### src/rtl/mask_encode32_pkg.sv
// Shared widths, FSM state encoding and a popcount helper for mask_encode32.
package mask_encode32_pkg;

    localparam int MASK_W = 32;
    localparam int IDX_W  = 5;
    localparam int CNT_W  = 6;

    typedef enum logic {
        IDLE = 1'b0,
        SCAN = 1'b1
    } state_e;

    function automatic logic [CNT_W-1:0] popcount(input logic [MASK_W-1:0] m);
        logic [CNT_W-1:0] cnt;
        cnt = '0;
        for (int i = 0; i < MASK_W; i++) begin
            cnt = cnt + CNT_W'(m[i]);
        end
        return cnt;
    endfunction

endpackage

### src/rtl/mask_encode32_pri_enc32.sv
// Combinational 32-bit priority encoder: lowest set bit index, any-set and exactly-one-set flags.
module pri_enc32
    import mask_encode32_pkg::*;
(
    input  logic [MASK_W-1:0] mask,
    output logic [IDX_W-1:0]  index,
    output logic              any,
    output logic              single
);

    always_comb begin
        // NOTE: index is defaulted before the loop so no input pattern leaves it unassigned (no latch).
        index = '0;
        // Scan high-to-low so the lowest set bit is the last (winning) assignment.
        for (int i = MASK_W - 1; i >= 0; i--) begin
            if (mask[i]) begin
                index = IDX_W'(i);
            end
        end
    end

    assign any    = |mask;
    assign single = any && ((mask & (mask - MASK_W'(1))) == '0);

endmodule

### src/rtl/mask_encode32.sv
// Sequential 32-to-5 mask encoder: emits each set bit's index in ascending order, one per handshake.
// Optional pop_count output is enabled by defining MASK_ENCODE32_POPCOUNT_EN.
module mask_encode32
    import mask_encode32_pkg::*;
(
    input  logic              clock,
    input  logic              reset_n,
    input  logic [MASK_W-1:0] in_mask,
    input  logic              in_valid,
    output logic              in_ready,
    output logic [IDX_W-1:0]  out_index,
    output logic              out_valid,
    input  logic              out_ready,
    output logic              out_last,
    output logic              zero_mask,
`ifdef MASK_ENCODE32_POPCOUNT_EN
    output logic [CNT_W-1:0]  pop_count,
`endif
    output logic              busy
);

    state_e            state_q, state_d;
    logic [MASK_W-1:0] remaining_q, remaining_d;
    logic              zero_mask_q, zero_mask_d;

    logic [IDX_W-1:0]  rem_index;
    logic              rem_any;
    logic              rem_single;

    // Outputs depend only on remaining, never on in_* or out_ready.
    pri_enc32 u_pri_enc (
        .mask   (remaining_q),
        .index  (rem_index),
        .any    (rem_any),
        .single (rem_single)
    );

    logic in_fire;
    logic out_fire;

    assign in_ready  = (state_q == IDLE);
    assign busy      = (state_q == SCAN);
    assign out_valid = (state_q == SCAN) && rem_any;
    assign out_index = rem_index;
    assign out_last  = (state_q == SCAN) && rem_single;
    assign zero_mask = zero_mask_q;

    assign in_fire  = in_valid && in_ready;
    assign out_fire = out_valid && out_ready;

    always_comb begin
        state_d     = state_q;
        remaining_d = remaining_q;
        zero_mask_d = 1'b0;
        unique case (state_q)
            IDLE: begin
                if (in_fire) begin
                    if (in_mask != '0) begin
                        remaining_d = in_mask;
                        state_d     = SCAN;
                    end else begin
                        zero_mask_d = 1'b1;
                    end
                end
            end
            SCAN: begin
                if (out_fire) begin
                    if (out_last) begin
                        remaining_d = '0;
                        state_d     = IDLE;
                    end else begin
                        // Clearing the lowest set bit is exactly clearing the emitted index.
                        remaining_d = remaining_q & (remaining_q - MASK_W'(1));
                    end
                end
            end
            default: state_d = IDLE;
        endcase
    end

    always_ff @(posedge clock or negedge reset_n) begin
        if (!reset_n) begin
            state_q     <= IDLE;
            remaining_q <= '0;
            zero_mask_q <= 1'b0;
        end else begin
            // NOTE: non-blocking assignments so every flop samples pre-edge values.
            state_q     <= state_d;
            remaining_q <= remaining_d;
            zero_mask_q <= zero_mask_d;
        end
    end

`ifdef MASK_ENCODE32_POPCOUNT_EN
    logic [CNT_W-1:0] pop_count_q, pop_count_d;

    always_comb begin
        pop_count_d = pop_count_q;
        if (in_fire) begin
            pop_count_d = popcount(in_mask);
        end
    end

    always_ff @(posedge clock or negedge reset_n) begin
        if (!reset_n) begin
            pop_count_q <= '0;
        end else begin
            pop_count_q <= pop_count_d;
        end
    end

    assign pop_count = pop_count_q;
`endif

endmodule

### config.mk
export PLATFORM = asap7
export DESIGN_NAME = mask_encode32
export DESIGN_NICKNAME = d
export VERILOG_FILES = /design/src/rtl/mask_encode32_pkg.sv /design/src/rtl/mask_encode32_pri_enc32.sv /design/src/rtl/mask_encode32.sv
export SDC_FILE = /design/constraint.sdc
export NUM_CORES = 1
export LEC_CHECK = 0
export ABC_CLOCK_PERIOD_IN_PS = 1440
export BUFFER_PORTS_ARGS = -buffer_cell BUFx2_ASAP7_75t_R
export CAP_MARGIN = 30
export CORE_ASPECT_RATIO = 0.9
export CORE_UTILIZATION = 50
export CORNER = TC
export CTS_CLUSTER_DIAMETER = 8
export DETAILED_ROUTE_END_ITERATION = 12
export GPL_TIMING_DRIVEN = 0
export PLACE_DENSITY_LB_ADDON = 0.3
export REMOVE_ABC_BUFFERS = 1
export SYNTH_ARGS = -nofsm -noshare
export SYNTH_HDL_FRONTEND = slang
export SYNTH_HIERARCHICAL = 1
export SYNTH_MINIMUM_KEEP_SIZE = 0
export SYNTH_SLANG_ARGS = --single-unit
### constraint.sdc
# times in ps, capacitances in fF
create_clock -name clock -period 1440 [get_ports clock]
set_input_delay 144 -clock clock [delete_from_list [all_inputs] [get_ports clock]]
set_output_delay 144 -clock clock [all_outputs]
set_load 1 [all_outputs]
; ---- Yosys cells after proc, flatten, opt, wreduce, memory -nomap -nowiden
; Cells that the tools add are included.
[word_totals]
output_inout_bits = 10
inputBits = 36
reg_bits = 34
wordCells = 63
[classes]
add_sub_neg = 1
mux = 45
eq_ne = 3
bitwise_logic = 2
n_reduce_logical = 9
[op_table]
columns = op, count
row1 = 2-to-1 mux 5 bit, 32
row2 = 2-to-1 mux 32 bit, 4
row3 = one-hot mux 32 bit (2 select lines), 1
row4 = bitwise AND 32 bit, 1
row5 = zero test 32 bit, 1
row6 = nonzero test 32 bit, 1
row7 = OR reduction 32 bit, 1
row8 = "subtractor 32 x 1 -> 32 bit, second input constant", 1
row9 = 2-to-1 mux 1 bit, 7
row10 = "inequality test 2 x 1 -> 1 bit, second input constant", 3
row11 = logical AND 1 bit, 5
row12 = AND reduction 3 bit, 1
row13 = one-hot mux 1 bit (2 select lines), 1
row14 = inverter 1 bit, 1

; ---- Longest topological paths before layout
; Gate-level depths: netlist of run 1.
[depth]
depth_word = 32
mapped_depth = 14
depth_no_buf = 13

; ---- Cells and area by module
; The synthesis of run 1 kept the hierarchy.
[by_module_without_submodules]
columns = module, cells_per_inst, seq_area_each_um2, area_each_um2, n_inst
row1 = mask_encode32, 246, 12.889, 33.213, 1
row2 = pri_enc32, 115, 0.000, 10.775, 1

; ---- Worst setup path before layout of run 1
; Ideal clock, no wire load.
[synth_timing]
path_type = register to output
startpoint = register remaining_q[12]
endpoint = output port out_last
arrival_time_ps = 412.8
path_slack_ps = 883.2
path_buffers = 0
required_time_ps = 1296.0
path_stages_with_launch = 10
cell_sequence = DFFASRHQNx1 -> INVx1 -> OR4x1 -> OR5x1 -> OR3x1 -> OR4x1 -> AO22x1 -> OR5x1 -> AOI211x1 -> AND2x2
[synth_via]
elab_chain_cells = 5
elab_cells_between_ends = 6
classes_between = 1 x add/sub / 1 x bitwise / 4 x reduce/logical
[synth_rtl]
columns = element, line
row1 = start: declaration, mask_encode32.sv:23  ; logic [MASK_W-1:0] remaining_q, remaining_d;
row2 = start signal: assignment, mask_encode32.sv:89  ; remaining_q <= remaining_d;
row3 = subtractor 32 x 1 -> 32 bit, mask_encode32_pri_enc32.sv:23  ; assign single = any && ((mask & (mask - MASK_W'(1))) == '0);
row4 = bitwise AND 32 bit, mask_encode32_pri_enc32.sv:23
row5 = zero test 32 bit, mask_encode32_pri_enc32.sv:23
row6 = logical AND 1 bit *, mask_encode32_pri_enc32.sv:23
row7 = net rem_single, mask_encode32.sv:28  ; logic rem_single;
row8 = logical AND 1 bit *, mask_encode32.sv:45  ; assign out_last = (state_q == SCAN) && rem_single;
row9 = end: declaration, mask_encode32.sv:14  ; output logic out_last,
; The timed path passes the listed nets; every way through them passes the cells marked *.

; ---- Worst setup path in the final report of run 1
; Ends and elaborated chain as after synthesis.

==> results of run 1 <==
-- cell families after synthesis --
| logic type | after synthesis |
|---|---|
| buffers and inverters | 73 |
| DFF | 34 |
| adders and majority gates | 1 |
| other | 1 |
| and+or+nand+nor | 144 |
| AOI/OAI and AO/OA | 108 |
-- flip-flops by register name, summed over array words and instances (netlist names) --
signal       count
remaining_q     32
busy             1
zero_mask        1
-- cells in the mapped netlist --
library cell,number,area (um^2)
OAI21x1,1,0.1166
OR4x1,19,1.939
AND3x1,19,1.662
BUFx2,7,0.5103
OR3x1,18,1.575
AO221x1,22,3.208
OA22x2,2,0.2916
AND5x1,5,0.5832
INVx1,62,2.712
MAJx2,1,0.1312
OR5x1,3,0.3499
OA211x2,7,0.8165
AO222x2,3,0.5249
TIEHIx1,1,0.04374
AO22x1,4,0.5249
AO21x1,20,1.750
OR2x2,12,1.050
AND2x2,13,1.137
AOI22x1,2,0.2916
OA33x2,1,0.1458
DFFASRHQNx1,34,12.89
BUFx3,2,0.1750
NAND2x1,11,0.9623
OAI22x1,2,0.2916
OR4x2,1,0.1166
AO211x2,1,0.2333
AOI21x1,9,1.050
AND2x4,1,0.1458
NOR2x1,24,2.100
NOR3x1,1,0.1604
INVx2,1,0.05832
BUFx4f,1,0.1166
AO32x1,2,0.2333
OA21x2,17,1.735
AOI211x1,15,2.624
AND4x1,17,1.735
-- metal layers --
metal,up-vias,GRT usage,wire length [um]
M4,36,0.03354,168
M2,2115,0.2632,393
M6,0,0,0
M3,367,0.2004,511
M7,-,0,0
M1,1461,-,-
M5,0,0.02967,38
-- worst reg2reg max path, delay by kind of cell, from the launching register on --
family / cells / stage delay, ps
simple gates: 7 / 342
fa+ha+maj: 1 / 28
buf+inv: 1 / 38
compound gates: 3 / 109
flops: 1 / 81
-- power breakdown --
part	internal, mW	total, mW	switching, mW
combinational	0.0287	0.0634	0.0347
clock	0.00933	0.0191	0.00975
sequential	0.0342	0.0442	0.0100
total	0.0722	0.127	0.0544
-- layout make-up --
| cell class | count | area (um^2) | share of cell area |
|---|---|---|---|
| Multi-Input combinational cell | 253 | 27.48 | 0.5437 |
| Inverter | 63 | 2.770 | 0.05480 |
| Tap cell | 64 | 1.866 | 0.03692 |
| Sequential cell | 34 | 12.89 | 0.2550 |
| Tie cell | 34 | 1.487 | 0.02942 |
| Timing Repair Buffer | 45 | 3.281 | 0.06490 |
| Clock buffer | 7 | 0.7727 | 0.01529 |
-- final timing paths --
path	startpoint	to	slack [ps]	cells after the start
min in group asynchronous	reset_n	remaining_q[12]$_DFFE_PN0P_	114	1
setup reg to reg	remaining_q[12]$_DFFE_PN0P_	remaining_q[10]$_DFFE_PN0P_	836	12
hold reg to reg	remaining_q[25]$_DFFE_PN0P_	remaining_q[25]$_DFFE_PN0P_	67	1
hold / removal	remaining_q[25]$_DFFE_PN0P_	remaining_q[25]$_DFFE_PN0P_	67	1
setup / recovery	remaining_q[12]$_DFFE_PN0P_	out_last	769	11
max in group asynchronous	reset_n	remaining_q[25]$_DFFE_PN0P_	1292	1
-- through the flow --
stage | instance area, um^2 | setup WS [ps] | hold slack (ps) | std cells
after floorplan | 44.63 | 883.2 | 61.43 | 384
after global placement | 49.78 | 841.6 | 65.05 | 493
after detailed placement | 49.78 | 837.9 | 68.48 | 493
after CTS | 50.55 | 772.3 | 67.10 | 500
after global routing | 50.55 | 751.5 | 68.14 | 500
final | 50.55 | 769.0 | 67.10 | 500
==> flow_metrics.py, run 1 <==
metrics = {
    "clock_tree": {
        "cts_setup_buffers": 0,
        "worstSkewPairLatency_ps": 54,
        "numCtsBuffers": 5,
        "htreeDepth": 2,
        "cts_tree": "done",
        "clk_pin_slew_ps": 33,
        "cts-root-buf": "BUFx2",
        "cts_buffer_depth": 2,
        "clkSinkCount": 34,
        "cts-resized-gates": 0,
        "postCtsHoldBufs": 0,
    },
    "floorplan": {
        "chipWidth_um": 11.89,
        "die-height_um": 10.90,
        "core-area_um2": 84.91,
        "dieArea_um2": 129.5,
        "num_io_pins": 46,
        "floorplan.initialDensity": 0.5180,
        "fp-row-count": 32,
    },
    "cells_and_area": {
        "n_antenna_cell": 0,
        "final_common_cell": "INVx1",
        "fin_nets": 472,
        "utilization": 0.5953,
        "area_growth_pct": 14.92,
        "final_cell_mix": "62 x INVx1, 50 x BUFx2, 34 x DFFASRHQNx1, 34 x TIEHIx1, 24 x NOR2x1",
        "drive_above_1_share": 0.2569,
        "fillerInstances": 476,
    },
    "synth": {
        "synth_comb_area_leader": "compound AO/OA/AOI/OAI gates",
        "synth_warnings": 33,
        "ys_ff_latch": 34,
        "synth-simple-area-share": 0.3073,
        "seq_area_frac_synth": 0.2930,
        "synth-xor-area-share": 0,
        "netlist_area_um2": 43.99,
        "synthAdderAreaFrac": 0.002983,
        "synth_cells": 361,
        "synth_cell_types": 36,
        "syn_area_per_cell_um2": 0.1219,
        "synth_compound_area_frac": 0.3146,
    },
    "detailed_routing": {
        "vias": 3979,
        "drt-vias-per-instance": 7.958,
        "drt_iter0_markers": 105,
        "drc": 0,
        "wl_per_cell_um": 2.222,
        "first_pass_iters": 4,
        "wirelength_mm": 1.111,
        "ant_nets": 0,
    },
    "power_and_ir_drop": {
        "p_leak_nw": 35.38,
        "ir_drop_mv": 0.7833,
        "finalPower_mw": 0.1267,
        "powerDensity_nw_per_um2": 2507,
    },
    "placement": {
        "hpwlAfterDp_um": 843.5,
        "portBuffers": 45,
        "routabilityCongestion": 0.6020,
    },
    "critical_path": {
        "cp_top_family": "simple AND/OR/NAND/NOR gates",
        "cp_slowest_cell": "DFFASRHQNx1",
        "path_cells": "INVx1 > OR4x1 > OR5x1 > NOR2x1 > NAND2x1 > OR2x2 > MAJx2 > OR5x1 > AOI211x1 > AND2x2 > BUFx2",
        "cp-start-kind": "register",
        "critPathRequiredTime_ps": 1296,
        "worst-path-buf-inv": 2,
        "path_max_fanout": 6,
        "cp_slowest_stage_delay_ps": 81,
        "arrival_ps": 527,
        "endpoint_kind": "output port",
        "cp_common_cell": "OR5x1",
        "critPathKind": "reg2out",
    },
    "sta": {
        "finalHoldViolations": 0,
        "skew_ps": 5.414,
        "slew_violations": 0,
        "finalCriticalPeriod_ps": 671.0,
        "setup_viol": 0,
        "fmax_mhz": 1490,
        "fin_setup_tns_ps": 0,
        "maxSlewHeadroom": 0.4915,
        "fin_crit_sh": 0.4659,
        "worst_slew_pin_slew_ps": 162.7,
        "rsz0062_at_grt": "false",
    },
    "run": {
        "drv_cap": 0,
    },
    "outcome": {
        "outcome": "completed",
    },
    "global_route": {
        "grt_usage": 0.1072,
        "grt_pass1_vias": 3616,
        "grt_max_degree": 35,
        "grt_remaining_overflow": 0,
        "grt_pass1_wl_mm": 1.792,
    },
    "hold_path": {
        "hp-class": "reg2reg",
    },
}
No activity file was read; power rests on OpenSTA's default activity.
==> run 2, diff against run 1 <==
--- a/config.mk
+++ b/config.mk
@@ -5,7 +5,7 @@
 export SDC_FILE = /design/constraint.sdc
 export NUM_CORES = 1
 export LEC_CHECK = 0
-export ABC_CLOCK_PERIOD_IN_PS = 1440
+export ABC_CLOCK_PERIOD_IN_PS = 540
 export BUFFER_PORTS_ARGS = -buffer_cell BUFx2_ASAP7_75t_R
 export CAP_MARGIN = 30
 export CORE_ASPECT_RATIO = 0.9
==> constraint.sdc (replaced) <==
# times in ps, capacitances in fF
create_clock -name clock -period 540 [get_ports clock]
set_input_delay 54 -clock clock [delete_from_list [all_inputs] [get_ports clock]]
set_output_delay 54 -clock clock [all_outputs]
set_load 1 [all_outputs]
==> run 2 against run 1 <==
Net effect:
- via count rose by 4.4%
- critical endpoint unchanged
- clock power rose to 2.7 times the previous value
- worst hold slack worse by 48 ps
- non-clock buffer count rose by 28
- largest cell class unchanged
- combinational power rose to 3.2 times the previous value
- count of clock-buffer cells in the layout unchanged
==> flow_metrics.py, run 2 (same netlist as run 1, synthesis figures left out) <==
metrics = {
    "cells_and_area": {
        "area_growth_pct": 21.08,
        "top_register": "remaining_q",
        "finalNonFillerCells": 528,
        "fin_area_um2": 53.26,
        "utilization": 0.6272,
        "n_antenna_cell": 0,
        "final_cell_mix": "50 x INVx1, 50 x BUFx2, 34 x DFFASRHQNx1, 34 x TIEHIx1, 28 x BUFx3",
        "largest_reg_flops": 32,
        "fin_nets": 500,
        "fillerInstances": 485,
        "drive_above_1_share": 0.3297,
    },
    "global_route": {
        "grt_usage": 0.1088,
        "grt_pass1_vias": 3707,
        "grt_pass1_wl_mm": 1.820,
        "grt_remaining_overflow": 0,
        "grt_max_degree": 35,
    },
    "critical_path": {
        "cp_slowest_stage_delay_ps": 68,
        "worst-path-buf-inv": 2,
        "path_max_fanout": 7,
        "critPathKind": "reg2out",
        "path_cells": "INVx2 > OR4x1 > OR5x1 > OR3x1 > OR4x1 > AO22x1 > OR5x1 > AOI211x1 > AND2x2 > BUFx2",
        "cp-start-kind": "register",
        "critPathRequiredTime_ps": 486,
        "endpoint_kind": "output port",
        "cp_slowest_cell": "DFFASRHQNx1",
        "arrival_ps": 473,
        "cp_top_family": "simple AND/OR/NAND/NOR gates",
    },
    "sta": {
        "setup_viol": 0,
        "setup_slack_ps": 13.38,
        "rsz0062_at_grt": "false",
        "maxSlewHeadroom": 0.5161,
        "slew_violations": 0,
        "worst_hold_slack_ps": 18.93,
        "finalHoldViolations": 0,
        "fmax_mhz": 1899,
        "finalCriticalPeriod_ps": 526.6,
        "worst_slew_pin_slew_ps": 154.9,
        "fin_setup_tns_ps": 0,
        "skew_ps": 4.683,
        "fin_crit_sh": 0.9752,
    },
    "floorplan": {
        "num_io_pins": 46,
        "core-area_um2": 84.91,
        "dieArea_um2": 129.5,
        "chipWidth_um": 11.89,
        "die-height_um": 10.90,
        "floorplan.initialDensity": 0.5180,
        "fp-row-count": 32,
    },
    "clock_tree": {
        "worstSkewPairLatency_ps": 54,
        "numCtsBuffers": 5,
        "clk_pin_slew_ps": 33,
        "htreeDepth": 2,
        "clkSinkCount": 34,
        "cts_buffer_depth": 2,
        "cts-root-buf": "BUFx2",
        "cts_tree": "done",
    },
    "placement": {
        "routabilityCongestion": 0.6020,
        "placed_cell_area_um2": 49.78,
        "dp.cells": 493,
        "hpwlAfterDp_um": 843.5,
        "portBuffers": 45,
        "dp_worst_setup_slack_ps": -47.23,
    },
    "power_and_ir_drop": {
        "ir_drop_mv": 2.176,
        "p_leak_nw": 40.24,
        "powerDensity_nw_per_um2": 6838,
        "finalPower_mw": 0.3642,
    },
    "detailed_routing": {
        "drt-vias-per-instance": 7.869,
        "drt_iter0_markers": 110,
        "first_pass_iters": 4,
        "wirelength_mm": 1.155,
        "vias": 4155,
        "wl_per_cell_um": 2.188,
        "ant_nets": 0,
        "drc": 0,
    },
    "run": {
        "drv_cap": 0,
    },
    "hold_path": {
        "hp-class": "in2reg",
    },
    "outcome": {
        "outcome": "completed",
    },
}
[run 2: cell types whose count changed in the layout (fill, tap and decap cells not counted)]
cell,change
BUFx3,+28
INVx1,-12
INVx2,+12
NOR2x1,-1
NOR2x2,+1
OR2x2,-1
OR2x4,+1
[run 2: cell type report]
cell class | instances | area, um^2 | area share
Multi-Input combinational cell | 253 | 27.57 | 0.5177
Sequential cell | 34 | 12.89 | 0.2420
Timing Repair Buffer | 73 | 5.730 | 0.1076
Inverter | 63 | 2.945 | 0.05530
Tap cell | 64 | 1.866 | 0.03504
Tie cell | 34 | 1.487 | 0.02792
Clock buffer | 7 | 0.7727 | 0.01451
[run 2: path summary, 6_finish.rpt]
| kind | cells past startpoint | start | end | slack, ps |
|---|---|---|---|---|
| worst max-delay path | 10 | remaining_q[6]$_DFFE_PN0P_ | out_last | 13 |
| worst min-delay path | 2 | in_mask[0] | remaining_q[0]$_DFFE_PN0P_ | 19 |
| worst max register to register | 12 | remaining_q[1]$_DFFE_PN0P_ | remaining_q[11]$_DFFE_PN0P_ | 21 |
| worst min register to register | 1 | remaining_q[19]$_DFFE_PN0P_ | remaining_q[19]$_DFFE_PN0P_ | 67 |
| max in group asynchronous | 1 | reset_n | remaining_q[28]$_DFFE_PN0P_ | 483 |
| min in group asynchronous | 1 | reset_n | remaining_q[12]$_DFFE_PN0P_ | 23 |
[run 2: where the power goes]
group / internal, mW / switching, mW / leakage [nW] / total [mW]
Clock: 0.0249 / 0.0261 / 0.955 / 0.0510
Combinational: 0.0954 / 0.105 / 33.1 / 0.201
Sequential: 0.0911 / 0.0215 / 6.19 / 0.113
Total: 0.211 / 0.153 / 40.2 / 0.364
[run 2: per-layer routing]
layer	GRT usage	wire length [um]
M5	0.02967	39
M3	0.2060	541
M2	0.2635	381
M6	0	0
M7	0	0
M4	0.03513	192
[run 2: repair_timing]
action                                  4_1_cts  5_1_grt
pin swaps                                     4        6
hold buffers                                  0        0
setup buffers                                14       14
endpoints found under the setup margin       32       14
resized for setup                            11        3
==> run 3, diff against run 2 <==
--- a/config.mk
+++ b/config.mk
@@ -18,6 +18,4 @@
 export REMOVE_ABC_BUFFERS = 1
 export SYNTH_ARGS = -nofsm -noshare
 export SYNTH_HDL_FRONTEND = slang
-export SYNTH_HIERARCHICAL = 1
-export SYNTH_MINIMUM_KEEP_SIZE = 0
 export SYNTH_SLANG_ARGS = --single-unit
==> run 3 against run 2 <==
Net effect:
- final cell count decreased by 19%
- power rose by 59%
- worst setup slack better by 32 ps
- register-to-register slack better by 67 ps
- via count shrank 24%
- largest power group unchanged
- worst hold slack worse by 6.3 ps
- sequential share of layout area grew 4.8 points
- clock power hardly changed
==> flow_metrics.py, run 3 <==
metrics = {
    "critical_path": {
        "path_max_fanout": 15,
        "crit_start": "remaining_q[0]$_DFFE_PN0P_",
        "reg2reg_depth": 9,
        "r2r_end": "remaining_q[10]$_DFFE_PN0P_",
        "r2r_start": "remaining_q[0]$_DFFE_PN0P_",
        "cp-start-kind": "register",
        "endpoint_kind": "output port",
        "cp-endpoint": "out_last",
        "critPathRequiredTime_ps": 486,
        "critPathKind": "reg2out",
        "r2r_slack_ps": 88,
        "arrival_ps": 441,
    },
    "global_route": {
        "grt_util_m4": 0.02133,
        "grt_pass1_vias": 2854,
        "grt_remaining_overflow": 0,
        "grt_max_degree": 35,
        "use_m2": 0.2051,
        "grt_most_used_layer": "M2",
        "grt_pass1_wl_mm": 1.375,
        "grt_usage": 0.08738,
        "m3_usage": 0.1733,
    },
    "clock_tree": {
        "numCtsBuffers": 5,
        "htreeDepth": 2,
        "cts_setup_buffers": 0,
        "cts_buffer_depth": 2,
        "worstSkewPairLatency_ps": 53,
        "clkSinkCount": 34,
        "postCtsHoldBufs": 0,
        "cts-root-buf": "BUFx2",
        "cts-resized-gates": 0,
        "cts_tree": "done",
        "clk_pin_slew_ps": 33,
    },
    "synth": {
        "synth_warnings": 1,
        "ys_ff_latch": 34,
        "synth_common_cells": "51 x AO21x1, 34 x DFFASRHQNx1, 24 x INVx1, 22 x OA21x2, 19 x AND3x1",
        "yosysMostFrequentCell": "AO21x1",
        "syn_area_per_cell_um2": 0.1297,
        "synth_cells": 307,
        "synthArstFlopShare": 1.000,
        "synth_cell_types": 36,
        "netlist_area_um2": 39.82,
        "synth-main-ff-cell": "DFFASRHQNx1",
        "ys_top_cells_by_area": "DFFASRHQNx1 32%, AO21x1 11%, OA21x2 5.6%",
        "seq_area_frac_synth": 0.3237,
        "yosys.area.top_type_share": 0.3237,
        "synth_top_cell_by_area": "DFFASRHQNx1",
    },
    "cells_and_area": {
        "n_antenna_cell": 0,
        "final_cell_mix": "51 x AO21x1, 51 x BUFx2, 34 x DFFASRHQNx1, 34 x TIEHIx1, 24 x INVx1",
        "top_register": "remaining_q",
        "fin_nets": 401,
        "fin_area_um2": 44.40,
        "largest_reg_flops": 32,
        "regArea_um2": 12.89,
        "area_growth_pct": 11.50,
        "multi_input_area_um2": 22.48,
        "finalNonFillerCells": 428,
        "fillerInstances": 463,
        "drive_above_1_share": 0.3251,
    },
    "floorplan": {
        "fp-row-count": 31,
        "dieArea_um2": 119.4,
        "chipWidth_um": 11.41,
        "core-area_um2": 78.19,
        "die-height_um": 10.47,
        "floorplan.initialDensity": 0.5092,
        "num_io_pins": 46,
    },
    "placement": {
        "placed_cell_area_um2": 43.58,
        "routabilityCongestion": 0.5636,
        "hpwlAfterDp_um": 634.7,
        "dp.cells": 420,
        "portBuffers": 45,
    },
    "detailed_routing": {
        "wirelength_um": 845,
        "first_pass_iters": 2,
        "wl_per_cell_um": 1.974,
        "ant_nets": 0,
        "vias": 3142,
        "drt_iter0_markers": 107,
        "drt-vias-per-instance": 7.341,
        "drc": 0,
    },
    "sta": {
        "worst_slew_pin_slew_ps": 200.0,
        "fin_setup_tns_ps": 0,
        "maxSlewHeadroom": 0.3751,
        "finalHoldViolations": 0,
        "fmax_mhz": 2021,
        "setup_viol": 0,
        "skew_ps": 4.983,
        "slew_violations": 0,
        "finalCriticalPeriod_ps": 494.7,
        "fin_crit_sh": 0.9162,
        "rsz0062_at_grt": "false",
    },
    "power_and_ir_drop": {
        "powerDensity_nw_per_um2": 13060,
        "ir_drop_mv": 3.662,
        "p_leak_nw": 31.86,
    },
    "hold_path": {
        "hold_start": "in_valid",
        "hp-class": "in2reg",
    },
    "outcome": {
        "outcome": "completed",
    },
    "run": {
        "drv_cap": 0,
    },
}
## run 3: cell types whose count changed after synthesis, sizes merged, moves of 5 or more
| cell | previous run | this run |
|---|---|---|
| AO21 | 20 | 51 |
| AO221 | 22 | 1 |
| AOI211 | 15 | 0 |
| BUF | 10 | 31 |
| INV | 63 | 24 |
| NOR2 | 24 | 17 |
| OA21 | 17 | 22 |
| OAI21 | 1 | 14 |
| OR2 | 12 | 2 |
| OR3 | 18 | 1 |
| OR4 | 20 | 5 |
## run 3: per-layer routing
layer  share of wire  wire length (um)
M6                 0                 0
M3              0.48               406
M5             0.033                28
M4             0.096                81
M7                 0                 0
M2              0.39               329
## run 3: cells by family after synthesis
family	count (synthesis)	synth area share
DFF	34	0.3237
AOI/OAI and AO/OA	121	0.3164
other	1	0.001098
adders and majority gates	3	0.009886
buffers and inverters	55	0.1106
and+or+nand+nor	93	0.2384
## run 3: area by class of cell
class / instances / area share
Inverter: 24 / 0.02365
Tie cell: 34 / 0.03350
Sequential cell: 34 / 0.2903
Tap cell: 62 / 0.04072
Multi-Input combinational cell: 217 / 0.5064
Timing Repair Buffer: 49 / 0.08703
Clock buffer: 8 / 0.01839
## run 3: worst min-delay path by stage
stage,endpoint,slack [ps],cells past startpoint
3_3_place_gp,zero_mask$_DFF_PN0_,75,2
5_1_grt,zero_mask$_DFF_PN0_,10,2
4_1_cts,zero_mask$_DFF_PN0_,11,2
6_report,zero_mask$_DFF_PN0_,13,2
2_1_floorplan,busy$_DFF_PN0_,33,0
3_5_place_dp,remaining_q[15]$_DFFE_PN0P_,76,1
## run 3: critical path, cell delays in order, from the launching register on
cell and delay, ps:
DFFASRHQNx1 90, AND4x2 61, AND3x4 44, AND5x2 48, AO21x1 28, AND5x1 45, AND5x2 44, BUFx2 21
## run 3: power by group
| group | internal, mW | switching (mW) |
|---|---|---|
| combinational | 0.213 | 0.180 |
| sequential | 0.0872 | 0.0480 |
| clock | 0.0251 | 0.0261 |
## run 3: through the flow
stage | util | hold WS, ps | total power [mW] | worst slack, ps
3_3_place_gp | 0.5499 | 75.13 | 0.5214 | -72.55
4_1_cts | 0.5678 | 11.29 | 0.5789 | 50.05
5_1_grt | 0.5678 | 9.524 | 0.6035 | 33.68
3_5_place_dp | 0.5573 | 75.60 | 0.5279 | 34.97
2_1_floorplan | - | 32.84 | 0.4593 | 12.15
6_report | 0.5678 | 12.62 | 0.5798 | 45.26
